<file path="src/rtl/mips_width_pkg.sv">
// rtl/mips_width_pkg.sv - shared widths and serializer state encoding
// Purpose: width constants and FSM state type shared by the serializer and its checker.
// Ports: none (package).
package mips_width_pkg;

    localparam int HALF_W = 16;
    localparam int WORD_W = 32;

    typedef enum logic [1:0] {
        ST_IDLE    = 2'd0,
        ST_SEND_LO = 2'd1,
        ST_SEND_HI = 2'd2
    } state_t;

endpackage

</file>
<file path="src/rtl/narrow32t16_serializer_if.sv">
// rtl/narrow32t16_serializer_if.sv - word-in / halfword-out stream interface
// Purpose: groups the input word handshake and the output halfword handshake.
// Ports (signals):
//   in_valid/in_ready/in_data/in_sign/in_narrow    word stream into the serializer
//   out_valid/out_ready/out_data/out_last/out_ovf  halfword stream out of the serializer
// Modports: slave = serializer side, master = producer/consumer side.
interface narrow32t16_serializer_if
    import mips_width_pkg::*;
#(
    parameter int IN_W  = WORD_W,
    parameter int OUT_W = HALF_W
);
    logic             in_valid;
    logic             in_ready;
    logic [IN_W-1:0]  in_data;
    logic             in_sign;
    logic             in_narrow;
    logic             out_valid;
    logic             out_ready;
    logic [OUT_W-1:0] out_data;
    logic             out_last;
    logic             out_ovf;

    modport slave (
        input  in_valid, in_data, in_sign, in_narrow, out_ready,
        output in_ready, out_valid, out_data, out_last, out_ovf
    );

    modport master (
        output in_valid, in_data, in_sign, in_narrow, out_ready,
        input  in_ready, out_valid, out_data, out_last, out_ovf
    );
endinterface

</file>
<file path="src/rtl/narrow32t16_serializer_ext_check.sv">
// rtl/narrow32t16_serializer_ext_check.sv - lossless sign/zero extension check
// Purpose: reports whether hi is exactly the sign (sign=1) or zero (sign=0) extension of lo.
// Ports:
//   hi_i        upper half of the word
//   lo_i        lower half of the word
//   sign_i      1 = sign extension, 0 = zero extension
//   lossless_o  1 when narrowing to lo loses no information
module ext_check
    import mips_width_pkg::*;
#(
    parameter int W = HALF_W
) (
    input  logic [W-1:0] hi_i,
    input  logic [W-1:0] lo_i,
    input  logic         sign_i,
    output logic         lossless_o
);
    always_comb begin
        if (sign_i) begin
            lossless_o = (hi_i == {W{lo_i[W-1]}});
        end else begin
            lossless_o = (hi_i == '0);
        end
    end
endmodule

</file>
<file path="src/rtl/narrow32t16_serializer.sv">
// rtl/narrow32t16_serializer.sv - 32-bit word to 16-bit halfword stream serializer
// Purpose: emits each accepted word as one halfword (narrow, with overflow flag) or two
//   halfwords low-first (full). Optional overflow counter under macro NARROW_OVF_CNT_EN.
// Ports:
//   clk          rising-edge clock
//   rst_n        asynchronous active-low reset
//   bus          stream interface (slave modport)
//   ovf_cnt_clr  synchronous counter clear     (NARROW_OVF_CNT_EN only)
//   ovf_cnt      saturating overflow beat count (NARROW_OVF_CNT_EN only)
module narrow32t16_serializer
    import mips_width_pkg::*;
#(
    parameter int IN_W  = WORD_W,
    parameter int OUT_W = HALF_W
`ifdef NARROW_OVF_CNT_EN
    ,
    parameter int CNT_W = 8
`endif
) (
    input  logic                      clk,
    input  logic                      rst_n,
    narrow32t16_serializer_if.slave   bus
`ifdef NARROW_OVF_CNT_EN
    ,
    input  logic                      ovf_cnt_clr,
    output logic [CNT_W-1:0]          ovf_cnt
`endif
);
    state_t           state_q, state_d;
    logic [IN_W-1:0]  data_q;
    logic             sign_q;
    logic             narrow_q;

    logic [OUT_W-1:0] lo, hi;
    logic             lossless;
    logic             accept;
    logic             out_valid_c;
    logic [OUT_W-1:0] out_data_c;
    logic             out_last_c;
    logic             out_ovf_c;
    logic             in_ready_c;

    assign lo = data_q[OUT_W-1:0];
    assign hi = data_q[IN_W-1:OUT_W];

    ext_check #(.W(OUT_W)) u_ext_check (
        .hi_i       (hi),
        .lo_i       (lo),
        .sign_i     (sign_q),
        .lossless_o (lossless)
    );

    // Outputs are decoded from the state and the capture register, so they stay
    // stable for as long as the state is held by backpressure.
    always_comb begin
        state_d     = state_q;
        out_valid_c = 1'b0;
        out_data_c  = '0;
        out_last_c  = 1'b0;
        out_ovf_c   = 1'b0;
        case (state_q)
            ST_IDLE: begin
                if (bus.in_valid) begin
                    state_d = ST_SEND_LO;
                end
            end
            ST_SEND_LO: begin
                out_valid_c = 1'b1;
                out_data_c  = lo;
                out_last_c  = narrow_q;
                out_ovf_c   = narrow_q & ~lossless;
                if (bus.out_ready) begin
                    if (!narrow_q) begin
                        state_d = ST_SEND_HI;
                    end else begin
                        state_d = bus.in_valid ? ST_SEND_LO : ST_IDLE;
                    end
                end
            end
            ST_SEND_HI: begin
                out_valid_c = 1'b1;
                out_data_c  = hi;
                out_last_c  = 1'b1;
                if (bus.out_ready) begin
                    state_d = bus.in_valid ? ST_SEND_LO : ST_IDLE;
                end
            end
            default: begin
                state_d = ST_IDLE;
            end
        endcase
    end

    // A new word may enter in the same cycle the last beat of the current one leaves.
    assign in_ready_c = (state_q == ST_IDLE) | (out_valid_c & bus.out_ready & out_last_c);
    assign accept     = bus.in_valid & in_ready_c;

    assign bus.in_ready  = in_ready_c;
    assign bus.out_valid = out_valid_c;
    assign bus.out_data  = out_data_c;
    assign bus.out_last  = out_last_c;
    assign bus.out_ovf   = out_ovf_c;

    always_ff @(posedge clk or negedge rst_n) begin
        if (!rst_n) begin
            state_q  <= ST_IDLE;
            data_q   <= '0;
            sign_q   <= 1'b0;
            narrow_q <= 1'b0;
        end else begin
            state_q <= state_d;
            if (accept) begin
                data_q   <= bus.in_data;
                sign_q   <= bus.in_sign;
                narrow_q <= bus.in_narrow;
            end
        end
    end

`ifdef NARROW_OVF_CNT_EN
    logic [CNT_W-1:0] ovf_cnt_q, ovf_cnt_d;

    always_comb begin
        ovf_cnt_d = ovf_cnt_q;
        if (ovf_cnt_clr) begin
            ovf_cnt_d = '0;
        end else if (out_valid_c && bus.out_ready && out_ovf_c && (ovf_cnt_q != '1)) begin
            ovf_cnt_d = ovf_cnt_q + 1'b1;
        end
    end

    always_ff @(posedge clk or negedge rst_n) begin
        if (!rst_n) begin
            ovf_cnt_q <= '0;
        end else begin
            ovf_cnt_q <= ovf_cnt_d;
        end
    end

    assign ovf_cnt = ovf_cnt_q;
`endif

endmodule

</file>
<file path="src/flat_wrapper.sv">
// flat-port wrapper written by rule: the top's interface ports become plain ports
module narrow32t16_serializer_flat import mips_width_pkg::*;
#(
    parameter int IN_W  = WORD_W,
    parameter int OUT_W = HALF_W

)
  (clk, rst_n, bus_in_valid, bus_in_data, bus_in_sign, bus_in_narrow, bus_out_ready, bus_in_ready, bus_out_valid, bus_out_data, bus_out_last, bus_out_ovf);
  narrow32t16_serializer_if #(.IN_W(IN_W), .OUT_W(OUT_W)) bus_i ();
  input  logic clk;
  input  logic rst_n;
  input wire logic [$bits(bus_i.in_valid)-1:0] bus_in_valid;
  input wire logic [$bits(bus_i.in_data)-1:0] bus_in_data;
  input wire logic [$bits(bus_i.in_sign)-1:0] bus_in_sign;
  input wire logic [$bits(bus_i.in_narrow)-1:0] bus_in_narrow;
  input wire logic [$bits(bus_i.out_ready)-1:0] bus_out_ready;
  output wire logic [$bits(bus_i.in_ready)-1:0] bus_in_ready;
  output wire logic [$bits(bus_i.out_valid)-1:0] bus_out_valid;
  output wire logic [$bits(bus_i.out_data)-1:0] bus_out_data;
  output wire logic [$bits(bus_i.out_last)-1:0] bus_out_last;
  output wire logic [$bits(bus_i.out_ovf)-1:0] bus_out_ovf;
  assign bus_i.in_valid = bus_in_valid;
  assign bus_i.in_data = bus_in_data;
  assign bus_i.in_sign = bus_in_sign;
  assign bus_i.in_narrow = bus_in_narrow;
  assign bus_i.out_ready = bus_out_ready;
  assign bus_in_ready = bus_i.in_ready;
  assign bus_out_valid = bus_i.out_valid;
  assign bus_out_data = bus_i.out_data;
  assign bus_out_last = bus_i.out_last;
  assign bus_out_ovf = bus_i.out_ovf;
  narrow32t16_serializer #(.IN_W(IN_W), .OUT_W(OUT_W)) u_core (.clk(clk), .rst_n(rst_n), .bus(bus_i));
endmodule
</file>
<file path="config.mk">
export PLATFORM = asap7
export DESIGN_NAME = narrow32t16_serializer_flat
export DESIGN_NICKNAME = d
export VERILOG_FILES = /design/src/rtl/mips_width_pkg.sv /design/src/rtl/narrow32t16_serializer_if.sv /design/src/rtl/narrow32t16_serializer_ext_check.sv /design/src/rtl/narrow32t16_serializer.sv /design/src/flat_wrapper.sv
export SDC_FILE = /design/constraint.sdc
export NUM_CORES = 1
export LEC_CHECK = 0
export ABC_AREA = 1
export BUFFER_PORTS_ARGS = -buffer_cell BUFx2_ASAP7_75t_R
export CAP_MARGIN = 20
export CORE_UTILIZATION = 43
export CORNER = BC
export DETAILED_ROUTE_END_ITERATION = 6
export PLACE_DENSITY = 0.68
export SKIP_LAST_GASP = 1
export SLEW_MARGIN = 20
export SYNTH_ARGS = -nofsm -noshare
export SYNTH_HDL_FRONTEND = slang
export SYNTH_SLANG_ARGS = --single-unit
</file>
<file path="constraint.sdc">
# times in ps, capacitances in fF
create_clock -name clk -period 325 [get_ports clk]
set_input_delay 65 -clock clk [delete_from_list [all_inputs] [get_ports clk]]
set_output_delay 65 -clock clk [all_outputs]
set_load 2 [all_outputs]
</file>
==> results.ini, run 1 <==
[run_status]
status = finished, final reports clean

[route]
drtIter0Drc = 24
drc_errors = 0
drt-total-wl_um = 604
routedWlPerCell_um = 1.66
vias = 2238
ant_nets = 0
dr.pass1.iters = 3
via_per_inst = 6.17

[clock_network]
clkSinkCount = 36
insertion_delay_ps = 37
cts_hold_buffers = 0
cts_tree = built
cts_buffers = 5
cts_root_buf = BUFx2
cts_resized = 0
cts_htree_levels = 2
post-cts-setup-buffers = 0
path_clk_slew_ps = 23
cts_buffer_depth = 2

[die]
ios = 58
core_sq_um = 72.3
start_util_pct = 45.1
die_w_um = 10.7
design.die.area_sq_um = 115
core.rowCount = 31
die_h_um = 10.7

[place]
dpl.hpwl_um = 459
gp_congestion = 0.540
post-place-ws_ps = 92.5
io_buffers = 57

[global_routing]
grt_pass1_wl_um = 997
grt_pass1_vias = 2135
grt_use_total_pct = 6.91
grt_overflow_total = 0
grt_max_degree = 37

[worst_setup_path]
crit_fanout = 19
rr_startpoint = u_core.state_q[1]
critPathRequiredTime_ps = 260
cp-start-kind = flip-flop
r2r_setup_slack_ps = 92
cp-end-kind = output port
rr_endpoint = u_core.data_q[25]
cp.arrival_ps = 212
critPathKind = reg2out
reg2reg_depth = 5

[min_path]
hold_path_depth = 1
min_path_type = reg2reg
worstHoldEndpoint = u_core.data_q[7]
min-delay-start = u_core.data_q[7]

[timing]
tightest_slew_ps = 122
fin_setup_tns_ps = 0
min_period_ps = 277
setup_slack_ps = 48.0
hold_viol = 0
fmax_mhz = 3610
fin_crit_sh_pct = 85.2
slew_viol_final = 0
rsz0062_at_grt = false
slew_headroom_pct = 61.8
setup_viol = 0
finClkSkew_ps = 2.90

[run]
max_cap_violations = 0

[pwr]
max-vdd-ir-drop_mv = 7.29
total_power_w = 0.000982
p_leak_nw = 16.8
powerDensity_nw_per_um2 = 25000

[synthesis]
yosysSeqAreaShare_pct = 41.9
ys_types = 20
synth_cells = 212
synth_seq_cells = 36
syn_area_sq_um = 32.6
synth_warnings = 1
syn_area_per_cell_sq_um = 0.154

[finish]
drive_gt1_share_pct = 22.6
nNetsFinal = 338
final_common_cell = BUFx2
layout_common_cells = BUFx2, INVx1, NAND3x1, DFFASRHQNx1, TIEHIx1
layout-area-overhead-vs-synth_pct = 20.7
diodes = 0

## logic make-up after synthesis
family,after synthesis,synth area share [%]
xor gates and xnor gates,1,0.537
DFF,36,41.9
buffers and inverters,50,10.3
and+or+nand+nor,67,26.3
AOI/OAI and AO/OA,57,20.9
other,1,0.134
## critical path, cell delays in order (launching register included)
cell and delay (ps):
DFFASRHQNx1 61, INVx1 14, NOR2x1 33, AO21x1 29, AO22x1 20, BUFx2 16
## final cells by class
type / count / area (sq um)
Sequential cell: 36 / 13.6
Tie cell: 36 / 1.57
Clock buffer: 8 / 0.685
Timing Repair Buffer: 59 / 4.45
Tap cell: 62 / 1.81
Multi-Input combinational cell: 125 / 15.6
Fill cell: 427 / 33.0
Inverter: 37 / 1.62
## power by group
group | total (W) | switching, W | internal (W)
Clock | 0.0000948 | 0.0000525 | 0.0000423
Sequential | 0.000389 | 0.000105 | 0.000284
Combinational | 0.000498 | 0.000299 | 0.000199
Total | 0.000982 | 0.000457 | 0.000525
## through the flow
step           utilization [%]  std cells  cell area (sq um)  hold slack, ps
2_1_floorplan                -        247               34.1            36.9
3_3_place_gp              53.4        355               38.7            38.2
3_5_place_dp              53.4        355               38.7            38.3
4_1_cts                   54.4        363               39.3            38.6
5_1_grt                   54.4        363               39.3            38.0
6_report                  54.4        363               39.3            38.3
## cell usage after synthesis (all sizes together)
| master | number | share of area (%) |
|---|---|---|
| INV | 37 | 5.0 |
| DFFASRHQN | 36 | 42 |
| NAND3 | 36 | 18 |
| OAI21 | 35 | 13 |
| AO22 | 18 | 7.2 |
| NOR2 | 15 | 4.0 |
| BUF | 13 | 5.3 |
| NAND2 | 11 | 3.0 |
| AO21 | 3 | 0.81 |
| AND3 | 2 | 0.54 |
| AND2 | 1 | 0.45 |
| AND4 | 1 | 0.31 |
| AOI21 | 1 | 0.36 |
| OR3 | 1 | 0.27 |
| TIEHI | 1 | 0.13 |
| XOR2 | 1 | 0.54 |
## metal layers
layer | GRT usage (%) | wire (um)
M2 | 15.3 | 231
M4 | 2.42 | 47
M3 | 13.4 | 292
M5 | 2.70 | 33
M7 | 0 | 0
M6 | 0 | 0
## flip-flops by register name, indices dropped and copies added, names as in the netlist
signal,cells
u_core.narrow_q,1
u_core.data_q,32
u_core.state_q,2
u_core.sign_q,1
## worst max-delay path by stage
stage | to | slack [ps] | startpoint | cells after the start
2_1_floorplan | bus_in_ready | 123 | u_core.state_q[1] | 4
3_3_place_gp | bus_in_ready | 96 | u_core.state_q[1] | 5
4_1_cts | bus_in_ready | 47 | u_core.state_q[1] | 5
3_5_place_dp | bus_in_ready | 93 | u_core.state_q[1] | 5
6_report | bus_in_ready | 48 | u_core.state_q[1] | 5
5_1_grt | bus_in_ready | 35 | u_core.state_q[1] | 5
Power figures use the tool's default switching activity.
==> run 2: changes to the inputs <==
Settings changed: ABC_AREA 1 to unset, CAP_MARGIN 20 to unset, PLACE_DENSITY 0.68 to 0.7, SETUP_SLACK_MARGIN set to 15.0.
==> results.ini, run 2 <==
[timing]
slew_viol_final = 0  ; unchanged
setup_slack_ps = 23.3  ; -24.7 ps
fmax_mhz = 3310  ; -8.2%
fin_crit_sh_pct = 92.8  ; +7.6 points
finClkSkew_ps = 3.19  ; +0.286 ps
rsz0062_at_grt = false
min_period_ps = 302  ; +24.7 ps
setup_viol = 0  ; unchanged
hold_viol = 0  ; unchanged
fin_setup_tns_ps = 0  ; unchanged
tightest_slew_ps = 122  ; -0.882 ps
slew_headroom_pct = 62.0  ; +0.28 points

[clock_network]
cts_buffers = 5  ; unchanged
clkSinkCount = 36  ; unchanged
cts_root_buf = BUFx2
insertion_delay_ps = 38  ; about the same
path_clk_slew_ps = 24  ; about the same
cts_buffer_depth = 2  ; unchanged
cts_htree_levels = 2  ; unchanged
cts_tree = built

[synthesis]
synth_top_area_cell = DFFASRHQNx1
synth_top_cell_area_share_pct = 51.3  ; +9.4 points
yosysSeqAreaShare_pct = 51.3  ; +9.4 points
synth_seq_cells = 36  ; unchanged
synth_warnings = 1  ; unchanged
syn_area_per_cell_sq_um = 0.164  ; +6.9%
ys_types = 21  ; +5.0%
ys_top_cells_by_area = DFFASRHQNx1, AOI21x1, AO21x1
synthArstFlopShare_pct = 100  ; unchanged
synth_cells = 162  ; -24%
yosys-top-cells-count = AO21x1, DFFASRHQNx1, AOI21x1
synth_ff_type = DFFASRHQNx1
syn_area_sq_um = 26.6  ; -18%

[route]
wl_m3_um = 282  ; -3.4%
drtIter0Drc = 33  ; +38%
via_per_inst = 6.74  ; +9.3%
vias = 2095  ; -6.4%
drt-total-wl_um = 581  ; -3.8%
ant_nets = 0  ; unchanged
m2Wirelength_um = 214  ; -7.4%
routedWlPerCell_um = 1.87  ; +12%
drc_errors = 0  ; unchanged
dr.pass1.iters = 4  ; +1
wl_m4_um = 52  ; +11%

[pwr]
total_power_w = 0.000949  ; -3.3%
max-vdd-ir-drop_mv = 5.75  ; -21%
p_leak_nw = 12.9  ; -23%
powerDensity_nw_per_um2 = 27700  ; +11%

[worst_setup_path]
critical-path-top-delay-family = simple AND/OR/NAND/NOR gates
cp.arrival_ps = 237  ; +25 ps
critPathRequiredTime_ps = 260  ; about the same
cp-end-kind = output port
worstPathCellList = OR4x1 -> OR5x1 -> OR5x1 -> OR4x1 -> AND5x1 -> BUFx3
cp_slowest_stage_delay_ps = 55  ; -6 ps
crit_fanout = 4  ; -15
cp_slowest_cell = DFFASRHQNx1
cp_num_buf_inv = 1  ; -1
critPathKind = reg2out
cp-start-kind = flip-flop

[finish]
final_common_cell = BUFx2
diodes = 0  ; unchanged
nNetsFinal = 292  ; -14%
largestRegisters = u_core.data_q (32), u_core.state_q (2)
largest_register_ffs = 32  ; unchanged
layout_common_cells = BUFx2, AO21x1, DFFASRHQNx1, TIEHIx1, AOI21x1
drive_gt1_share_pct = 30.2  ; +7.6 points
regMostFlops = u_core.data_q
fin_area_sq_um = 34.2  ; -13%
layout-area-overhead-vs-synth_pct = 28.5
fin_util_pct = 57.8  ; +3.4 points

[die]
die_w_um = 9.87  ; -7.8%
start_util_pct = 45.0  ; -0.11 points
ios = 58  ; unchanged
core.rowCount = 28  ; -9.7%
design.die.area_sq_um = 97.4  ; -15%
core_sq_um = 59.2  ; -18%
die_h_um = 9.87  ; -7.8%

[place]
gp_congestion = 0.541  ; about the same
post-place-ws_ps = 53.8  ; -38.7 ps
postPlaceCellArea_sq_um = 33.2  ; -14%
io_buffers = 57  ; unchanged
dpl.hpwl_um = 426  ; -7.2%

[global_routing]
top_usage_layer = M2
grt_use_m2_pct = 17.3  ; +2.0 points
grt_overflow_total = 0  ; unchanged
grt_pass1_vias = 1998  ; -6.4%
grt_use_total_pct = 7.73  ; +0.82 points
grt_max_degree = 37  ; unchanged
grt_pass1_wl_um = 964  ; -3.3%
use_m4_pct = 3.02  ; +0.60 points
m3_usage_pct = 14.5  ; +1.1 points

[run_status]
status = finished, final reports clean

[min_path]
min_path_type = in2reg

[run]
max_cap_violations = 0  ; unchanged

## run 2: worst reg2reg max path, delay by kind of cell, from the launching register on
family | cells | stage delay [ps]
buffers and inverters | 2 | 68
AOI/OAI and AO/OA | 4 | 97
DFF | 1 | 54
## run 2: kinds of logic (layout without fill, tap and decap cells)
| logic type | Yosys count | after routing | share of synthesized area (%) |
|---|---|---|---|
| and+or+nand+nor | 16 | 16 | 6.13 |
| DFF | 36 | 36 | 51.3 |
| buffers and inverters | 17 | 75 | 4.38 |
| AOI/OAI and AO/OA | 92 | 92 | 38.1 |
| other | 1 | 36 | 0.164 |
## run 2: final timing paths
path,slack [ps],from,cells past startpoint,end
max in group asynchronous,255,rst_n,1,u_core.data_q[18]
setup reg to reg,94,u_core.narrow_q,6,u_core.data_q[21]
setup / recovery,23,u_core.data_q[20],6,bus_out_ovf
hold / removal,33,bus_out_ready,2,u_core.state_q[1]
hold reg to reg,52,u_core.data_q[9],2,u_core.data_q[9]
min in group asynchronous,42,rst_n,1,u_core.data_q[12]
## run 2: cell type report
class / count / area [sq um]
multi-input cells: 108 / 11.8
repair buffers: 64 / 4.78
clock buffers: 8 / 0.685
flip-flops and latches: 36 / 13.6
inverters: 3 / 0.131
fillers: 331 / 25.0
well taps: 56 / 1.63
tie cells: 36 / 1.57
## run 2: what timing repair did
action                     in CTS  in global routing
hold buffers                    0                  0
setup endpoints to repair       1                  1
pin swaps                       2                  2
setup buffers                   3                  1
gates cloned                    0                  0
resized for setup               1                  0
## run 2: layer usage
metal | share of wire (%) | up-vias
M1 | - | 752
M2 | 37 | 1151
M6 | 0 | 0
M7 | 0 | -
M5 | 5.3 | 0
M3 | 49 | 153
M4 | 9.0 | 39
## run 2: through the flow
step | std cells | hold slack, ps
6_report | 311 | 33.2
2_1_floorplan | 197 | 48.1
5_1_grt | 311 | 31.1
4_1_cts | 310 | 32.8
3_3_place_gp | 299 | 51.9
3_5_place_dp | 299 | 52.3
## run 2: report_power, final
group / leakage (nW) / switching (W) / total, W / internal [W]
sequential: 4.13 / 0.000104 / 0.000387 / 0.000283
combinational: 8.28 / 0.000254 / 0.000467 / 0.000213
clock: 0.457 / 0.0000531 / 0.0000954 / 0.0000423
==> run 3: changes to the inputs <==
Settings changed: MAX_ROUTING_LAYER set to M5.
==> results.ini, run 3 (synthesis gave the netlist of run 2 again) <==
[run_status]
status = finished, final reports clean

[worst_setup_path]
rr_startpoint = u_core.narrow_q
r2r_setup_slack_ps = 91  ; -2 ps
cp-end-kind = output port
cp-start-kind = flip-flop
crit_fanout = 2  ; -2
rr_endpoint = u_core.data_q[21]
reg2reg_depth = 6  ; unchanged
critPathRequiredTime_ps = 260  ; about the same
cp.arrival_ps = 237  ; about the same
critPathKind = reg2out

[place]
postPlaceCellArea_sq_um = 33.2  ; unchanged
gp_congestion = 0.594  ; +9.9%
dpl.hpwl_um = 422  ; -0.89%
io_buffers = 57  ; unchanged

[global_routing]
grt_pass1_vias = 1891  ; -5.4%
grt_use_total_pct = 9.94  ; +2.2 points
grt_pass1_wl_um = 951  ; -1.3%
grt_overflow_total = 0  ; unchanged
grt_max_degree = 37  ; unchanged

[pwr]
powerDensity_nw_per_um2 = 28600  ; +3.0%
total_power_w = 0.000986  ; +3.9%
power.net_switching_w = 0.000416  ; +1.1%
power_frac_clock_pct = 13.3  ; +3.3 points
p_comb_share_pct = 47.5  ; -1.7 points
switching_share_pct = 42.2  ; -1.2 points
max-vdd-ir-drop_mv = 5.81  ; +1.1%
power.internal_w = 0.000570  ; +6.1%
p_seq_share_pct = 39.1  ; -1.7 points
p_leak_nw = 13.2  ; +2.7%

[finish]
nNetsFinal = 292  ; unchanged
drive_gt1_share_pct = 30.2  ; unchanged
regMostFlops = u_core.data_q
largestRegisters = u_core.data_q (32), u_core.state_q (2)
largest_register_ffs = 32  ; unchanged
diodes = 0  ; unchanged
layout-area-overhead-vs-synth_pct = 29.7
fin_area_sq_um = 34.5  ; +0.89%
fillers = 320  ; -3.3%
final_common_cell = BUFx2
layout_common_cells = BUFx2, AO21x1, DFFASRHQNx1, TIEHIx1, AOI21x1

[min_path]
hold_path_depth = 2  ; unchanged
worstHoldEndpoint = u_core.state_q[1]
min-delay-start = bus_out_ready
min_path_type = in2reg

[route]
drtIter0Drc = 41  ; +24%
wl_m4_um = 49  ; -5.8%
vias = 2050  ; -2.1%
drc_errors = 0  ; unchanged
ant_nets = 0  ; unchanged
drt-total-wl_um = 583  ; +0.34%
dr.pass1.iters = 2  ; -2
wl_m3_um = 282  ; unchanged
via_per_inst = 6.59  ; -2.1%
routedWlPerCell_um = 1.87  ; +0.34%
m2Wirelength_um = 215  ; +0.47%

[timing]
rsz0062_at_grt = false
hold_viol = 0  ; unchanged
fmax_mhz = 3310  ; -0.21%
fin_crit_sh_pct = 93.0  ; +0.20 points
slew_viol_final = 0  ; unchanged
slew_headroom_pct = 62.9  ; +0.87 points
min_period_ps = 302  ; +0.643 ps
finClkSkew_ps = 2.80  ; -0.395 ps
setup_viol = 0  ; unchanged
fin_setup_tns_ps = 0  ; unchanged
tightest_slew_ps = 119  ; -2.79 ps

[clock_network]
cts_buffer_depth = 2  ; unchanged
cts_hold_buffers = 0  ; unchanged
clkSinkCount = 36  ; unchanged
path_clk_slew_ps = 25  ; about the same
cts_root_buf = BUFx2
cts_tree = built
insertion_delay_ps = 38  ; about the same
cts_buffers = 5  ; unchanged
cts_htree_levels = 2  ; unchanged

[run]
max_cap_violations = 0  ; unchanged

[die]
die_h_um = 9.87  ; unchanged
design.die.area_sq_um = 97.4  ; unchanged
core_sq_um = 59.2  ; unchanged
start_util_pct = 45.0  ; unchanged
ios = 58  ; unchanged
die_w_um = 9.87  ; unchanged
core.rowCount = 28  ; unchanged

[run 3: worst max-delay path by stage]
| stage | start | endpoint | slack [ps] | depth (start not counted) |
|---|---|---|---|---|
| floorplan | u_core.data_q[21] | bus_out_ovf | 73 | 5 |
| global placement | u_core.data_q[20] | bus_out_ovf | 56 | 6 |
| detailed placement | u_core.data_q[20] | bus_out_ovf | 56 | 6 |
| CTS | u_core.data_q[22] | bus_out_ovf | 21 | 6 |
| global route | u_core.data_q[21] | bus_out_ovf | 16 | 6 |
| finish | u_core.data_q[21] | bus_out_ovf | 23 | 6 |
[run 3: worst max-delay path, cell delays in order (launching register included)]
cell         delay [ps]
DFFASRHQNx1          46
OR4x1                28
OR5x1                32
OR5x1                32
OR4x1                26
AND5x1               19
BUFx2                15
[run 3: repair_timing]
action,in CTS,in global routing
gates resized for setup,0,0
endpoints found under the setup margin,1,1
setup buffers,4,0
pin swaps,0,1
[run 3: layout make-up]
type                       count  area (sq um)  area share, %
inverter                       3         0.131          0.380
sequential                    36          13.6           39.5
timing repair buffer          64          4.77           13.8
multi-input combinational    108          11.8           34.1
tie                           36          1.57           4.56
clock buffer                   8          1.01           2.91
tap                           56          1.63           4.73
[run 3: through the flow]
stage                     cells  util, %  worst slack, ps  hold WS [ps]
after floorplan             197        -             73.1          48.1
after global placement      299     56.0             56.3          52.0
after detailed placement    299     56.0             55.9          52.2
after CTS                   311     58.3             20.9          31.9
after global routing        311     58.3             15.5          30.6
final                       311     58.3             22.7          32.7
[run 3: power by group through the flow]
stage               Sequential [W]  Combinational, W  Clock, W
floorplan                 0.000384          0.000358         0
global placement          0.000398          0.000445         0
detailed placement        0.000400          0.000448         0
CTS                       0.000385          0.000471  0.000133
global route              0.000393          0.000490  0.000137
finish                    0.000386          0.000469  0.000132
[run 3: per-layer routing]
layer | GRT usage, % | share of wire (%) | vias up
M1 | - | - | 752
M2 | 17.0 | 37 | 1112
M3 | 14.5 | 48 | 144
M4 | 2.60 | 8.4 | 42
M5 | 3.49 | 5.8 | 0
M6 | - | 0 | 0
M7 | - | 0 | -
